`src/rtl/iob_uart_rxbuf.sv`:
```
// UART receive buffer: drains the core's rx handshake into a FIFO and
// presents bytes on a valid/ready stream with level, irq and overrun status.
module iob_uart_rxbuf #(
    parameter int DEPTH_LOG2 = 4,
    parameter int DATA_W     = 8
) (
    input  logic                  clk_i,
    input  logic                  rst_n_i,
    input  logic                  en_i,
    input  logic                  core_rx_ready_i,
    input  logic [DATA_W-1:0]     core_rx_data_i,
    output logic                  core_read_en_o,
    output logic                  m_valid_o,
    output logic [DATA_W-1:0]     m_data_o,
    input  logic                  m_ready_i,
    output logic [DEPTH_LOG2:0]   level_o,
    input  logic [DEPTH_LOG2:0]   thresh_i,
    output logic                  irq_o,
    output logic                  overrun_o,
    output logic [7:0]            drop_cnt_o,
    input  logic                  overrun_clr_i,
    input  logic                  flush_i
);

    localparam int DEPTH = 1 << DEPTH_LOG2;
    localparam logic [DEPTH_LOG2:0]   FULL_LVL = (DEPTH_LOG2+1)'(DEPTH);
    localparam logic [DEPTH_LOG2:0]   LVL_ONE  = (DEPTH_LOG2+1)'(1);
    localparam logic [DEPTH_LOG2-1:0] PTR_ONE  = DEPTH_LOG2'(1);

    typedef enum logic [1:0] {
        IDLE,
        ACK,
        HOLD
    } state_t;

    state_t              state;
    logic [DATA_W-1:0]   mem [DEPTH];
    logic [DEPTH_LOG2-1:0] wr_ptr;
    logic [DEPTH_LOG2-1:0] rd_ptr;
    logic                capture;
    logic                pop;
    logic                full;
    logic                push;
    logic                drop;

    // Fullness is judged after a same-cycle pop, so a full FIFO being
    // drained can still accept the incoming byte.
    always_comb begin
        pop     = m_valid_o && m_ready_i && !flush_i;
        full    = (level_o == FULL_LVL);
        capture = (state == IDLE) && en_i && core_rx_ready_i && !flush_i;
        push    = capture && (!full || pop);
        drop    = capture && full && !pop;
    end

    assign m_valid_o = (level_o != '0);
    assign m_data_o  = mem[rd_ptr];
    assign irq_o     = (thresh_i != '0) && (level_o >= thresh_i);

    always_ff @(posedge clk_i) begin
        if (!rst_n_i) begin
            state          <= IDLE;
            core_read_en_o <= 1'b0;
        end else begin
            core_read_en_o <= 1'b0;
            case (state)
                IDLE: begin
                    if (capture) begin
                        state          <= ACK;
                        core_read_en_o <= 1'b1;
                    end
                end
                ACK:  state <= HOLD;
                HOLD: begin
                    if (!core_rx_ready_i) state <= IDLE;
                end
                default: state <= IDLE;
            endcase
        end
    end

    always_ff @(posedge clk_i) begin
        if (!rst_n_i) begin
            wr_ptr  <= '0;
            rd_ptr  <= '0;
            level_o <= '0;
        end else if (flush_i) begin
            wr_ptr  <= '0;
            rd_ptr  <= '0;
            level_o <= '0;
        end else begin
            if (push) wr_ptr <= wr_ptr + PTR_ONE;
            if (pop)  rd_ptr <= rd_ptr + PTR_ONE;
            if (push && !pop)      level_o <= level_o + LVL_ONE;
            else if (pop && !push) level_o <= level_o - LVL_ONE;
        end
    end

    always_ff @(posedge clk_i) begin
        if (rst_n_i && push) mem[wr_ptr] <= core_rx_data_i;
    end

    // A clear in the same cycle as a drop wins.
    always_ff @(posedge clk_i) begin
        if (!rst_n_i) begin
            overrun_o  <= 1'b0;
            drop_cnt_o <= 8'd0;
        end else if (overrun_clr_i) begin
            overrun_o  <= 1'b0;
            drop_cnt_o <= 8'd0;
        end else if (drop) begin
            overrun_o <= 1'b1;
            if (drop_cnt_o != 8'hFF) drop_cnt_o <= drop_cnt_o + 8'd1;
        end
    end

endmodule

```
`config.mk`:
```
export PLATFORM = asap7
export DESIGN_NAME = iob_uart_rxbuf
export DESIGN_NICKNAME = d
export VERILOG_FILES = /design/src/rtl/iob_uart_rxbuf.sv
export SDC_FILE = /design/constraint.sdc
export NUM_CORES = 1
export LEC_CHECK = 0
export ABC_CLOCK_PERIOD_IN_PS = 511
export BUFFER_PORTS_ARGS = -buffer_cell BUFx4_ASAP7_75t_R
export CAP_MARGIN = 20
export CORE_MARGIN = 0.5
export CORE_UTILIZATION = 61
export CORNER = TC
export CTS_CLUSTER_DIAMETER = 20
export DETAILED_ROUTE_END_ITERATION = 8
export GPL_TIMING_DRIVEN = 0
export PLACE_DENSITY = 0.81
export SETUP_SLACK_MARGIN = 50.0
export SLEW_MARGIN = 25
export SYNTH_ARGS = -nofsm -noshare
export SYNTH_HDL_FRONTEND = slang
export SYNTH_SLANG_ARGS = --single-unit
```
`constraint.sdc`:
```
# times in ps, capacitances in fF
create_clock -name clk_i -period 511 [get_ports clk_i]
set_input_delay 51.1 -clock clk_i [delete_from_list [all_inputs] [get_ports clk_i]]
set_output_delay 51.1 -clock clk_i [all_outputs]
set_load 2 [all_outputs]
```
* Yosys cells after proc, flatten, opt, wreduce, memory -nomap -nowiden *
Memory sizes are Yosys's and may differ from the RTL's. A register that Yosys moved wholly into a read port is not among the register bits.
Cells that the tools add are included.

word-level totals
  register bits = 25
  latch bits = 0
  memory bits (writable) = 128
  ROM bits = 0
  bits of input ports = 20
  logic and storage cells = 57
  memories kept = 1

cells by class
  add/sub/neg operators = 5
  $mul = 0
  div/mod/pow operators = 0
  magnitude comparators = 1
  equal/unequal tests = 6
  shifts and indexed selects = 0
  muxes and demuxes = 10
  bitwise operators = 1
  reduce and logical (&&, ||, !) cells = 26

memories
  memory  words  bits a word  read ports  clocked after Yosys merged registers in  write ports  RTL line  source
  mem     16     8            1           1                                        1            37        logic [DATA_W-1:0] mem [DEPTH];

operators by type and width
  operator                                                                count
  1-bit logical AND                                                       12
  5-bit two-way mux                                                       2
  5-bit nonzero test                                                      2
  4-bit by 1-bit adder with 4-bit output (second input constant)          2
  8-bit by 1-bit adder with 8-bit output (second input constant)          1
  4-bit two-way mux                                                       2
  8-bit != test (second input constant)                                   1
  2-bit case mux with 3 select lines                                      1
  2-bit AND reduction                                                     3
  5-bit by 1-bit adder with 5-bit output (second input constant)          1
  5-bit equality test (second input constant)                             1
  5-bit greater-or-equal comparator                                       1
  5-bit by 1-bit subtractor with 5-bit output (second input constant)     1
  1-bit zero test                                                         4
  2-bit two-way mux                                                       2
  2-bit != test (second input constant)                                   2
  2-bit OR reduction                                                      2
  1-bit two-way mux                                                       3
  2-bit by 1-bit equality test with 1-bit output (second input constant)  1
  2-bit equality test (second input constant)                             1
  2-bit zero test                                                         1
  2-bit nonzero test                                                      1
  1-bit logical OR                                                        1
  1-bit inverter                                                          1

* Depth between registers and ports, before layout *
Gate-level depths: netlist of run 1.

  word-level depth = 9
  gate-level depth with buffers = 11
  depth with buffers taken out = 10

* Worst setup path before layout of run 1 *
OpenSTA, ideal clock, no wires.

  path type = register to register
  from = register level_o[1]
  to = register level_o[3]
  data arrival time = 351.4 ps
  slack = 141.7 ps
  cell stages (with the launch flop) = 10
  path buffers = 0
  period minus slack after synthesis = 369.3 ps
  cells stage by stage = DFFHQNx1 > AND4x2 > OR3x1 > NAND3x1 > INVx1 > FAx1 > FAx1 > NAND2x1 > OA221x2 > OA21x2

between the ends
  longest elaborated chain between the ends = 8
  elaborated cells on any way between the ends = 16
  classes of those cells = add/sub (2); eq/ne (1); mux (2); reduce/logical (11)

RTL lines
  element                                                                                              RTL line  source
  start: declaration                                                                                   16        output logic [DEPTH_LOG2:0] level_o,
  start signal: assignment                                                                             94        if (push && !pop) level_o <= level_o + LVL_ONE;
  start signal: assignment                                                                             95        else if (pop && !push) level_o <= level_o - LVL_ONE;
  parallel branches: the longest is 8 deep, another holds 5-bit by 1-bit subtractor with 5-bit output  n/a

Several ways; the timed one is not identified. The select of a mux whose other input is x is not followed.
A chain may end at the register's enable or synchronous reset.

==> impl_metrics.csv, run 1 <==
group,metric,value,unit
timing,fmax,2232,MHz
synth,async_reset_ff_frac,0,
clocking,clock_latency,85,ps
setup_path,end_kind,"output pin",
placed_design,place.port_buffers,44,
synth,ys.flop_type,"DFFHQNx1",
job,drv_cap,0,
timing,finalMaxSlewViolations,0,
finish,fin_nets,977,
floorplan,coreArea,183.7,sq um
setup_path,cp_top_family,"buffers and inverters",
floorplan,rows,50,
floorplan,die_w,14.67,microns
synth,syn_area,114.1,sq um
synth,avgSynthCellArea,0.1282,sq um
clocking,cts_max_path_buffers,2,
clocking,cts-root-buf,"BUFx4",
timing,tns,0,ps
setup_path,r2r_start,"level_o[1]",
min_path,hold_class,"in -> reg",
floorplan,die_area,215.3,sq um
placed_design,gp_congestion,0.5800,
finish,instances_no_fill,1068,
timing,slew_headroom,0.7647,
placed_design,dp_hpwl,1.626,mm
placed_design,dp_cells,1034,
floorplan,ioPinCount,45,
synth,ys_seq_elements,157,
outcome,outcome,"complete, no violations",
timing,tightestPinTransition,75.30,ps
setup_path,cpPeakStageDelay,61,ps
synth,postSynthCellCount,890,
power_and_ir_drop,ir_worst_vdd,2304,uV
timing,rsz0062_at_grt,"no",
global_route,grt_max_degree,17,
timing,min_period,448.1,ps
timing,layout_worst_path_cycle_share,0.8769,
timing,hold_viol_final,0,
setup_path,crit_buf_inv,3,
routing,routed_wl,2.230,mm
routing,remaining_drc_errors,0,
routing,drt_iter0_drc,158,
finish,drive_gt1_frac,0.4070,
routing,dr.pass1.iters,4,
global_route,grt_use_total,0.1294,
routing,vias_per_cell,7.278,
global_route,grt_pass1_wl,3.462,mm
setup_path,critPathArrivalTime,397,ps
setup_path,cp_data_required_time,460,ps
clocking,cts.sinks,157,
clocking,cts-buffers-inserted,17,
synth,synthesis.nets,912,
setup_path,critPathMaxFanout,10,
floorplan,initial_core_util,0.6209,
routing,wl_per_cell,2.088,microns
synth,synth.distinct_cells,33,
global_route,grt_overflow_total,0,
clocking,cts_max_level,4,
setup_path,cp_cell_sequence,"BUFx2 -> BUFx2 -> NAND2x1 -> OA211x2 -> OA21x2 -> AO21x1 -> AO21x1 -> BUFx4",
timing,layout_setup_ws,62.92,ps
setup_path,worstSetupPathType,"reg -> out",
timing,finClkSkew,6.330,ps
floorplan,die_y,14.67,microns
setup_path,worst_path_max_delay_cell,"DFFHQNx1",
timing,fin_hold_ws,4.489,ps
synth,yosysSeqAreaShare,0.4014,
setup_path,critPathLaunchType,"flop",
routing,vias,7773,
power_and_ir_drop,p_per_area,6519,nW/um^2
global_route,grt_pass1_vias,6982,
finish,post-route-util,0.6962,
placed_design,place_ws,102.3,ps
power_and_ir_drop,power_leakage,0.1453,uW
finish,area_growth_syn_to_layout,12.13,%
min_path,min_from,"core_rx_data_i[5]",
clocking,cts_tree,"done",
clocking,clk_pin_slew,16,ps
timing,setup_viol,0,
synth,ys_warn_count,1,
finish,antenna_cells,0,
routing,ant_nets,0,
## final timing paths
check        slack, ps          end  cells past startpoint
min reg2reg         54    overrun_o                      1
min                  4    mem[7][5]                      2
max                 63  m_data_o[1]                      8
max reg2reg        120   level_o[3]                      9
## through the flow
step | cell area [sq um] | power, uW
finish | 127.9 | 833.7
global placement | 121.5 | 468.1
floorplan | 114.1 | 444.4
global route | 127.9 | 848.2
detailed placement | 121.5 | 468.4
CTS | 127.8 | 834.0
## logic make-up (layout without fill, tap and decap cells)
| group | Yosys count | in the layout | synth area share |
|---|---|---|---|
| compound gates | 250 | 250 | 0.2329 |
| xor+xnor | 9 | 9 | 0.01278 |
| fa+ha+maj | 4 | 4 | 0.005880 |
| buf+inv | 161 | 239 | 0.1039 |
| flops | 157 | 157 | 0.4014 |
| simple gates | 309 | 309 | 0.2431 |
## what timing repair did
item | CTS | global route
endpoints found under the setup margin | 0 | 3
endpoints found under the hold margin | 2 | 2
setup buffers | 0 | 0
gates resized for setup | 0 | 2
hold buffers | 1 | 1
## cells in the mapped netlist (3+ instances only)
cell type | n | area share
NAND2x1 | 188 | 0.14
DFFHQNx1 | 157 | 0.40
OA21x2 | 137 | 0.12
INVx1 | 87 | 0.033
OA211x2 | 61 | 0.062
BUFx2 | 39 | 0.025
OR3x1 | 36 | 0.028
AO21x1 | 32 | 0.025
AND3x1 | 19 | 0.015
AND2x2 | 16 | 0.012
OR2x2 | 14 | 0.011
OR4x1 | 14 | 0.013
BUFx3 | 13 | 0.010
BUFx6f | 13 | 0.017
OAI21x1 | 13 | 0.013
BUFx12f | 8 | 0.018
OR5x1 | 7 | 0.0072
XNOR2x2 | 6 | 0.0084
AND4x1 | 5 | 0.0045
AND5x1 | 4 | 0.0041
NOR2x1 | 4 | 0.0031
AOI21x1 | 3 | 0.0031
## routing by layer
layer / vias to the layer above / routed length [microns] / track usage
M4: 34 / 218 / 0.03241
M6: 0 / 0 / 0
M2: 4225 / 878 / 0.3120
M7: - / 0 / 0
M1: 3095 / - / -
M5: 0 / 23 / 0.02072
M3: 419 / 1110 / 0.2631
## placed cells by master (no fill, tap or decap), types with 2 or more instances in the layout
cell type	instances
INVx6	2
BUFx3	15
INVx1	87
OA211x2	61
AND5x1	4
XNOR2x2	6
INVx5	2
BUFx2	41
AND2x2	16
INVx3	3
AND4x1	5
OR2x2	14
NAND2x1	188
BUFx24	3
BUFx4	45
XOR2x2	2
AO21x1	32
BUFx12f	8
FAx1	2
OAI21x1	13
OA21x2	137
AND3x1	19
OR4x1	14
BUFx6f	13
OR5x1	7
BUFx10	18
DFFHQNx1	157
NOR2x1	4
AOI21x1	3
MAJx2	2
OR3x1	36
## flip-flops by register name, indices dropped and copies added (netlist names), named ones only
name,cells
state,2
rd_ptr,4
wr_ptr,4
overrun_o,1
core_read_en_o,1
level_o,5
mem,128
drop_cnt_o,8
## report_power, final
| part | leakage (uW) | switching [uW] | internal, uW |
|---|---|---|---|
| Combinational | 0.103 | 34.5 | 42.8 |
| Sequential | 0.0336 | 5.70 | 374 |
| Clock | 0.00892 | 150 | 227 |
| Total | 0.145 | 190 | 644 |
## layout make-up
type	instances	area [sq um]
buffer	73	8.004
clock buffer	25	5.351
clock inverter	7	0.9040
fill	941	55.81
inverter	88	3.878
multi-input combinational	572	56.42
sequential	157	45.78
tap	100	2.916
timing repair buffer	46	4.636
Power figures use the tool's default switching activity.
==> run 2, diff against run 1 <==
Settings changed: CORE_UTILIZATION 61 to 63, CTS_BUF_LIST set to BUFx8_ASAP7_75t_R, PLACE_DENSITY 0.81 to 0.84.
==> impl_metrics.csv, run 2 (synthesis results as in run 1) <==
group,metric,value,unit
outcome,outcome,"complete, no violations",
floorplan,initial_core_util,0.6438,
global_route,busiest_layer,"M2",
finish,drive_gt1_frac,0.4058,
setup_path,r2r_end,"level_o[3]",
setup_path,r2r_cells,9,
timing,slew_headroom,0.7676,
setup_path,critPathLaunchType,"flop",
floorplan,die_y,14.46,microns
finish,post-route-util,0.7121,
setup_path,end_kind,"output pin",
setup_path,critPathMaxFanout,10,
power_and_ir_drop,intPower,559.2,uW
global_route,grt_use_total,0.1332,
setup_path,critPathCapture,"m_data_o[5]",
power_and_ir_drop,power_leakage,0.1421,uW
setup_path,critPathArrivalTime,378,ps
routing,dr.pass1.iters,2,
power_and_ir_drop,p_sw,182.7,uW
global_route,grt_overflow_total,0,
routing,vias,7901,
timing,rsz0062_at_grt,"no",
finish,largestRegisters,"mem x128, drop_cnt_o x8, level_o x5",
floorplan,rows,49,
floorplan,ioPinCount,45,
floorplan,die_w,14.46,microns
routing,drt_iter0_drc,210,
clocking,cts-buffers-inserted,17,
global_route,groute.layer.m3.usage,0.2602,
power_and_ir_drop,p_seq_frac,0.511,
setup_path,cpPeakStageDelay,61,ps
routing,remaining_drc_errors,0,
setup_path,worstSetupPathType,"reg -> out",
timing,finalMaxSlewViolations,0,
routing,ant_nets,0,
power_and_ir_drop,p_per_area,5882,nW/um^2
setup_path,crit_path_frequent_cell,"BUFx2",
timing,fmax,2331,MHz
timing,min_period,429.1,ps
global_route,grt_max_degree,17,
timing,layout_worst_path_cycle_share,0.8397,
routing,vias_per_cell,7.426,
min_path,holdPathStages,2,
clocking,cts_setup_buffers,0,
global_route,grt_pass1_vias,7067,
clocking,cts_tree,"done",
clocking,cts.sinks,157,
clocking,clk_pin_slew,19,ps
min_path,hold_class,"in -> reg",
clocking,cts-root-buf,"BUFx8",
finish,antenna_cells,0,
finish,area_growth_syn_to_layout,10.61,%
setup_path,r2r_start,"level_o[1]",
clocking,hold_buffers,0,
finish,fin_nets,975,
power_and_ir_drop,p_comb_frac,0.104,
clocking,cts_max_level,4,
clocking,cts_max_path_buffers,2,
routing,routed_wl,2.235,mm
power_and_ir_drop,clkPwrFrac,0.385,
clocking,clock_latency,65,ps
finish,regMostFlops,"mem",
global_route,m2_usage,0.3314,
floorplan,die_area,208.9,sq um
floorplan,coreArea,177.2,sq um
placed_design,dp_hpwl,1.611,mm
finish,layout_commonest_cell,"NAND2x1",
setup_path,cp_top_family,"buffers and inverters",
power_and_ir_drop,ir_worst_vdd,2020,uV
setup_path,cp_num_cells,8,
setup_path,cp_data_required_time,460,ps
setup_path,r2r_slack,121,ps
timing,hold_viol_final,0,
routing,wl_per_cell,2.101,microns
setup_path,worst_path_max_delay_cell,"DFFHQNx1",
timing,tightestPinTransition,74.37,ps
timing,finClkSkew,5.892,ps
global_route,grt_pass1_wl,3.523,mm
clocking,cts_resized,0,
setup_path,crit_buf_inv,3,
timing,tns,0,ps
finish,mostFrequentLayoutCells,"NAND2x1 (188), DFFHQNx1 (157), OA21x2 (137)",
power_and_ir_drop,p_sw_frac,0.2462,
placed_design,place.port_buffers,44,
finish,largest_register_ffs,128,
global_route,use_m4,0.03230,
placed_design,gp_congestion,0.5713,
timing,setup_viol,0,
job,drv_cap,0,
setup_path,cp_cell_sequence,"BUFx2 -> BUFx2 -> NAND2x1 -> OA211x2 -> OR3x1 -> AND3x1 -> AO21x1 -> BUFx4",
-- run 2: cell types whose count changed in the layout (fill, tap and decap cells not counted) --
cell    before  now
BUFx2       41   39
INVx5        2    3
BUFx4f       1    0
INVx4        0    3
BUFx4       45   44
INVx6        2    1
BUFx3       15   13
BUFx10      18    0
BUFx24       3    0
INVx3        3    2
INVx2        0    3
BUFx8        0   20
-- run 2: worst reg2reg max path, stage by stage (launching register included) --
cell	delay [ps]
DFFHQNx1	73
AND4x2	36
OR3x1	39
NAND3x1	38
INVx1	21
FAx1	42
FAx1	48
NAND2x1	33
OA221x2	26
OA21x2	20
-- run 2: final cells by class --
class	instances	area, sq um
tap	98	2.858
clock inverter	12	1.254
inverter	88	3.878
fill	929	51.02
clock buffer	20	3.499
multi-input combinational	572	56.42
timing repair buffer	44	4.491
buffer	73	7.975
sequential	157	45.78
-- run 2: layer usage --
| metal | vias up | wire length [microns] |
|---|---|---|
| M7 | - | 0 |
| M6 | 0 | 0 |
| M5 | 0 | 31 |
| M4 | 29 | 235 |
| M3 | 449 | 1085 |
| M2 | 4332 | 882 |
| M1 | 3091 | - |
-- run 2: metrics by stage --
step                power (uW)  instance area (sq um)  std cells  hold WS, ps  setup slack [ps]
finish                   742.1                  126.2       1064        20.22             81.94
global route             755.9                  126.2       1064        17.78             72.61
CTS                      742.7                  126.2       1064        20.06             85.27
detailed placement       468.5                  121.4       1032        54.28             103.9
global placement         468.2                  121.4       1032        53.44             107.4
floorplan                444.4                  114.1        890        51.80             141.7
-- run 2: how the worst min path moves through the flow --
| stage | from | slack [ps] | endpoint |
|---|---|---|---|
| 2_1_floorplan | overrun_o | 52 | overrun_o |
| 3_3_place_gp | overrun_o | 53 | overrun_o |
| 3_5_place_dp | overrun_o | 54 | overrun_o |
| 4_1_cts | rst_n_i | 20 | core_read_en_o |
| 5_1_grt | rst_n_i | 18 | core_read_en_o |
| 6_report | rst_n_i | 20 | state[0] |
-- run 2: power by group through the flow --
stage	logic, uW	clock network, uW	registers [uW]
2_1_floorplan	53.2	0	391
3_3_place_gp	76.4	0	392
3_5_place_dp	76.7	0	392
4_1_cts	77.0	286	380
5_1_grt	79.7	297	379
6_report	77.0	286	379
==> run 3, diff against run 2 <==
Settings changed: ABC_CLOCK_PERIOD_IN_PS 511 to 427.
Clock period 511 ps to 427 ps, I/O delays scaled along.
==> impl_metrics.csv, run 3 (synthesis results as in run 1) <==
group,metric,value,unit
routing,vias_per_cell,7.437,
timing,rsz0062_at_grt,"yes",
timing,finClkSkew,5.570,ps
setup_path,critPathCapture,"m_data_o[5]",
routing,drt_iter0_drc,167,
routing,routed_wl,2.249,mm
finish,area_growth_syn_to_layout,11.75,%
global_route,grt_overflow_total,0,
power_and_ir_drop,p_per_area,6980,nW/um^2
routing,wl_m2,886,microns
finish,fin_nets,982,
floorplan,initial_core_util,0.6438,
min_path,min_from,"rst_n_i",
setup_path,worstSetupPathType,"reg -> out",
placed_design,dp_hpwl,1.611,mm
global_route,grt_pass1_vias,7104,
setup_path,critPathLaunchType,"flop",
job,drv_cap,0,
timing,finalMaxSlewViolations,0,
placed_design,place.port_buffers,44,
routing,vias,7965,
clocking,cts_max_level,4,
finish,largestRegisters,"mem x128, drop_cnt_o x8, level_o x5",
clocking,cts-root-buf,"BUFx8",
clocking,cts.sinks,157,
clocking,cts_tree,"done",
setup_path,worst_path_max_delay_cell,"DFFHQNx1",
clocking,hold_buffers,0,
routing,m3_length,1.096,mm
timing,layout_worst_path_cycle_share,0.8881,
timing,tns,0,ps
power_and_ir_drop,ir_worst_vdd,2421,uV
routing,highest_layer,"M5",
floorplan,die_area,208.9,sq um
setup_path,end_kind,"output pin",
power_and_ir_drop,power_leakage,0.1457,uW
timing,slew_headroom,0.7593,
finish,layout_commonest_cell,"NAND2x1",
setup_path,crit_path_frequent_cell,"BUFx6f",
clocking,clk_pin_slew,19,ps
timing,tightestPinTransition,77.02,ps
min_path,hold_class,"in -> reg",
setup_path,cpPeakStageDelay,62,ps
timing,setup_viol,0,
global_route,grt_pass1_wl,3.547,mm
timing,min_period,379.2,ps
setup_path,r2r_start,"level_o[3]",
floorplan,ioPinCount,45,
timing,fmax,2637,MHz
global_route,grt_max_degree,17,
floorplan,rows,49,
placed_design,gp_congestion,0.5713,
finish,antenna_cells,0,
setup_path,critPathArrivalTime,337,ps
routing,ant_nets,0,
outcome,outcome,"complete, no violations",
finish,regMostFlops,"mem",
timing,fin_hold_ws,12.09,ps
clocking,clock_latency,65,ps
clocking,cts_max_path_buffers,2,
finish,mostFrequentLayoutCells,"NAND2x1 (188), DFFHQNx1 (157), OA21x2 (137)",
finish,largest_register_ffs,128,
floorplan,coreArea,177.2,sq um
setup_path,cp_data_required_time,384,ps
finish,fill_cells,915,
routing,remaining_drc_errors,0,
setup_path,r2r_end,"level_o[3]",
setup_path,r2r_slack,55,ps
floorplan,die_y,14.46,microns
routing,wl_m4,232,microns
timing,hold_viol_final,0,
setup_path,r2r_cells,9,
routing,wl_per_cell,2.100,microns
setup_path,critPathMaxFanout,10,
setup_path,cp_cell_sequence,"BUFx6f -> BUFx6f -> NAND2x1 -> OA211x2 -> OR3x1 -> AND3x1 -> AO21x1 -> BUFx4",
global_route,grt_use_total,0.1339,
routing,dr.pass1.iters,4,
finish,drive_gt1_frac,0.4121,
clocking,cts-buffers-inserted,17,
floorplan,die_w,14.46,microns
run 3: area by class of cell:
type                            count  area (sq um)  area share
Timing Repair Buffer               51         5.103     0.04004
Multi-Input combinational cell    572         56.56      0.4437
Sequential cell                   157         45.78      0.3592
Tap cell                           98         2.858     0.02242
Clock inverter                     12         1.254    0.009838
Inverter                           88         3.907     0.03066
Buffer                             73         8.500     0.06669
Clock buffer                       20         3.499     0.02745
run 3: power breakdown:
part / total, uW / internal [uW] / switching (uW)
Combinational: 94.0 / 52.0 / 41.8
Sequential: 454 / 447 / 6.72
Clock: 342 / 172 / 171
Total: 890 / 670 / 219
run 3: per-stage QoR:
stage | utilization | std cells | total power [uW] | instance area [sq um] | setup WS (ps)
after floorplan | - | 890 | 531.8 | 114.1 | 57.75
after global placement | 0.6852 | 1032 | 560.3 | 121.4 | 31.85
after detailed placement | 0.6852 | 1032 | 560.7 | 121.4 | 28.28
after CTS | 0.7174 | 1068 | 889.9 | 127.1 | 48.88
after global routing | 0.7194 | 1071 | 906.1 | 127.5 | 40.18
final | 0.7194 | 1071 | 889.6 | 127.5 | 47.77
run 3: critical path, delay by kind of cell, from the launching register on:
kind / cells / cell delay [ps]
buf+inv: 3 / 82
compound gates: 2 / 63
flops: 1 / 62
simple gates: 3 / 61
run 3: per-layer routing:
metal | vias up | track usage
M4 | 37 | 0.03230
M3 | 470 | 0.2622
M1 | 3104 | -
M5 | 0 | 0.02690
M6 | 0 | 0
M7 | - | 0
M2 | 4354 | 0.3327
run 3: worst min-delay path by stage:
| stage | cells past startpoint | endpoint |
|---|---|---|
| finish | 2 | state[0] |
| global route | 2 | core_read_en_o |
| CTS | 2 | core_read_en_o |
| detailed placement | 1 | overrun_o |
| global placement | 1 | overrun_o |
| floorplan | 1 | state[1] |
run 3: repair_timing:
action / 4_1_cts / 5_1_grt
gates resized for setup: 24 / 2
pin swaps: 2 / 1
setup endpoints to repair: 10 / 11
setup buffers: 4 / 3
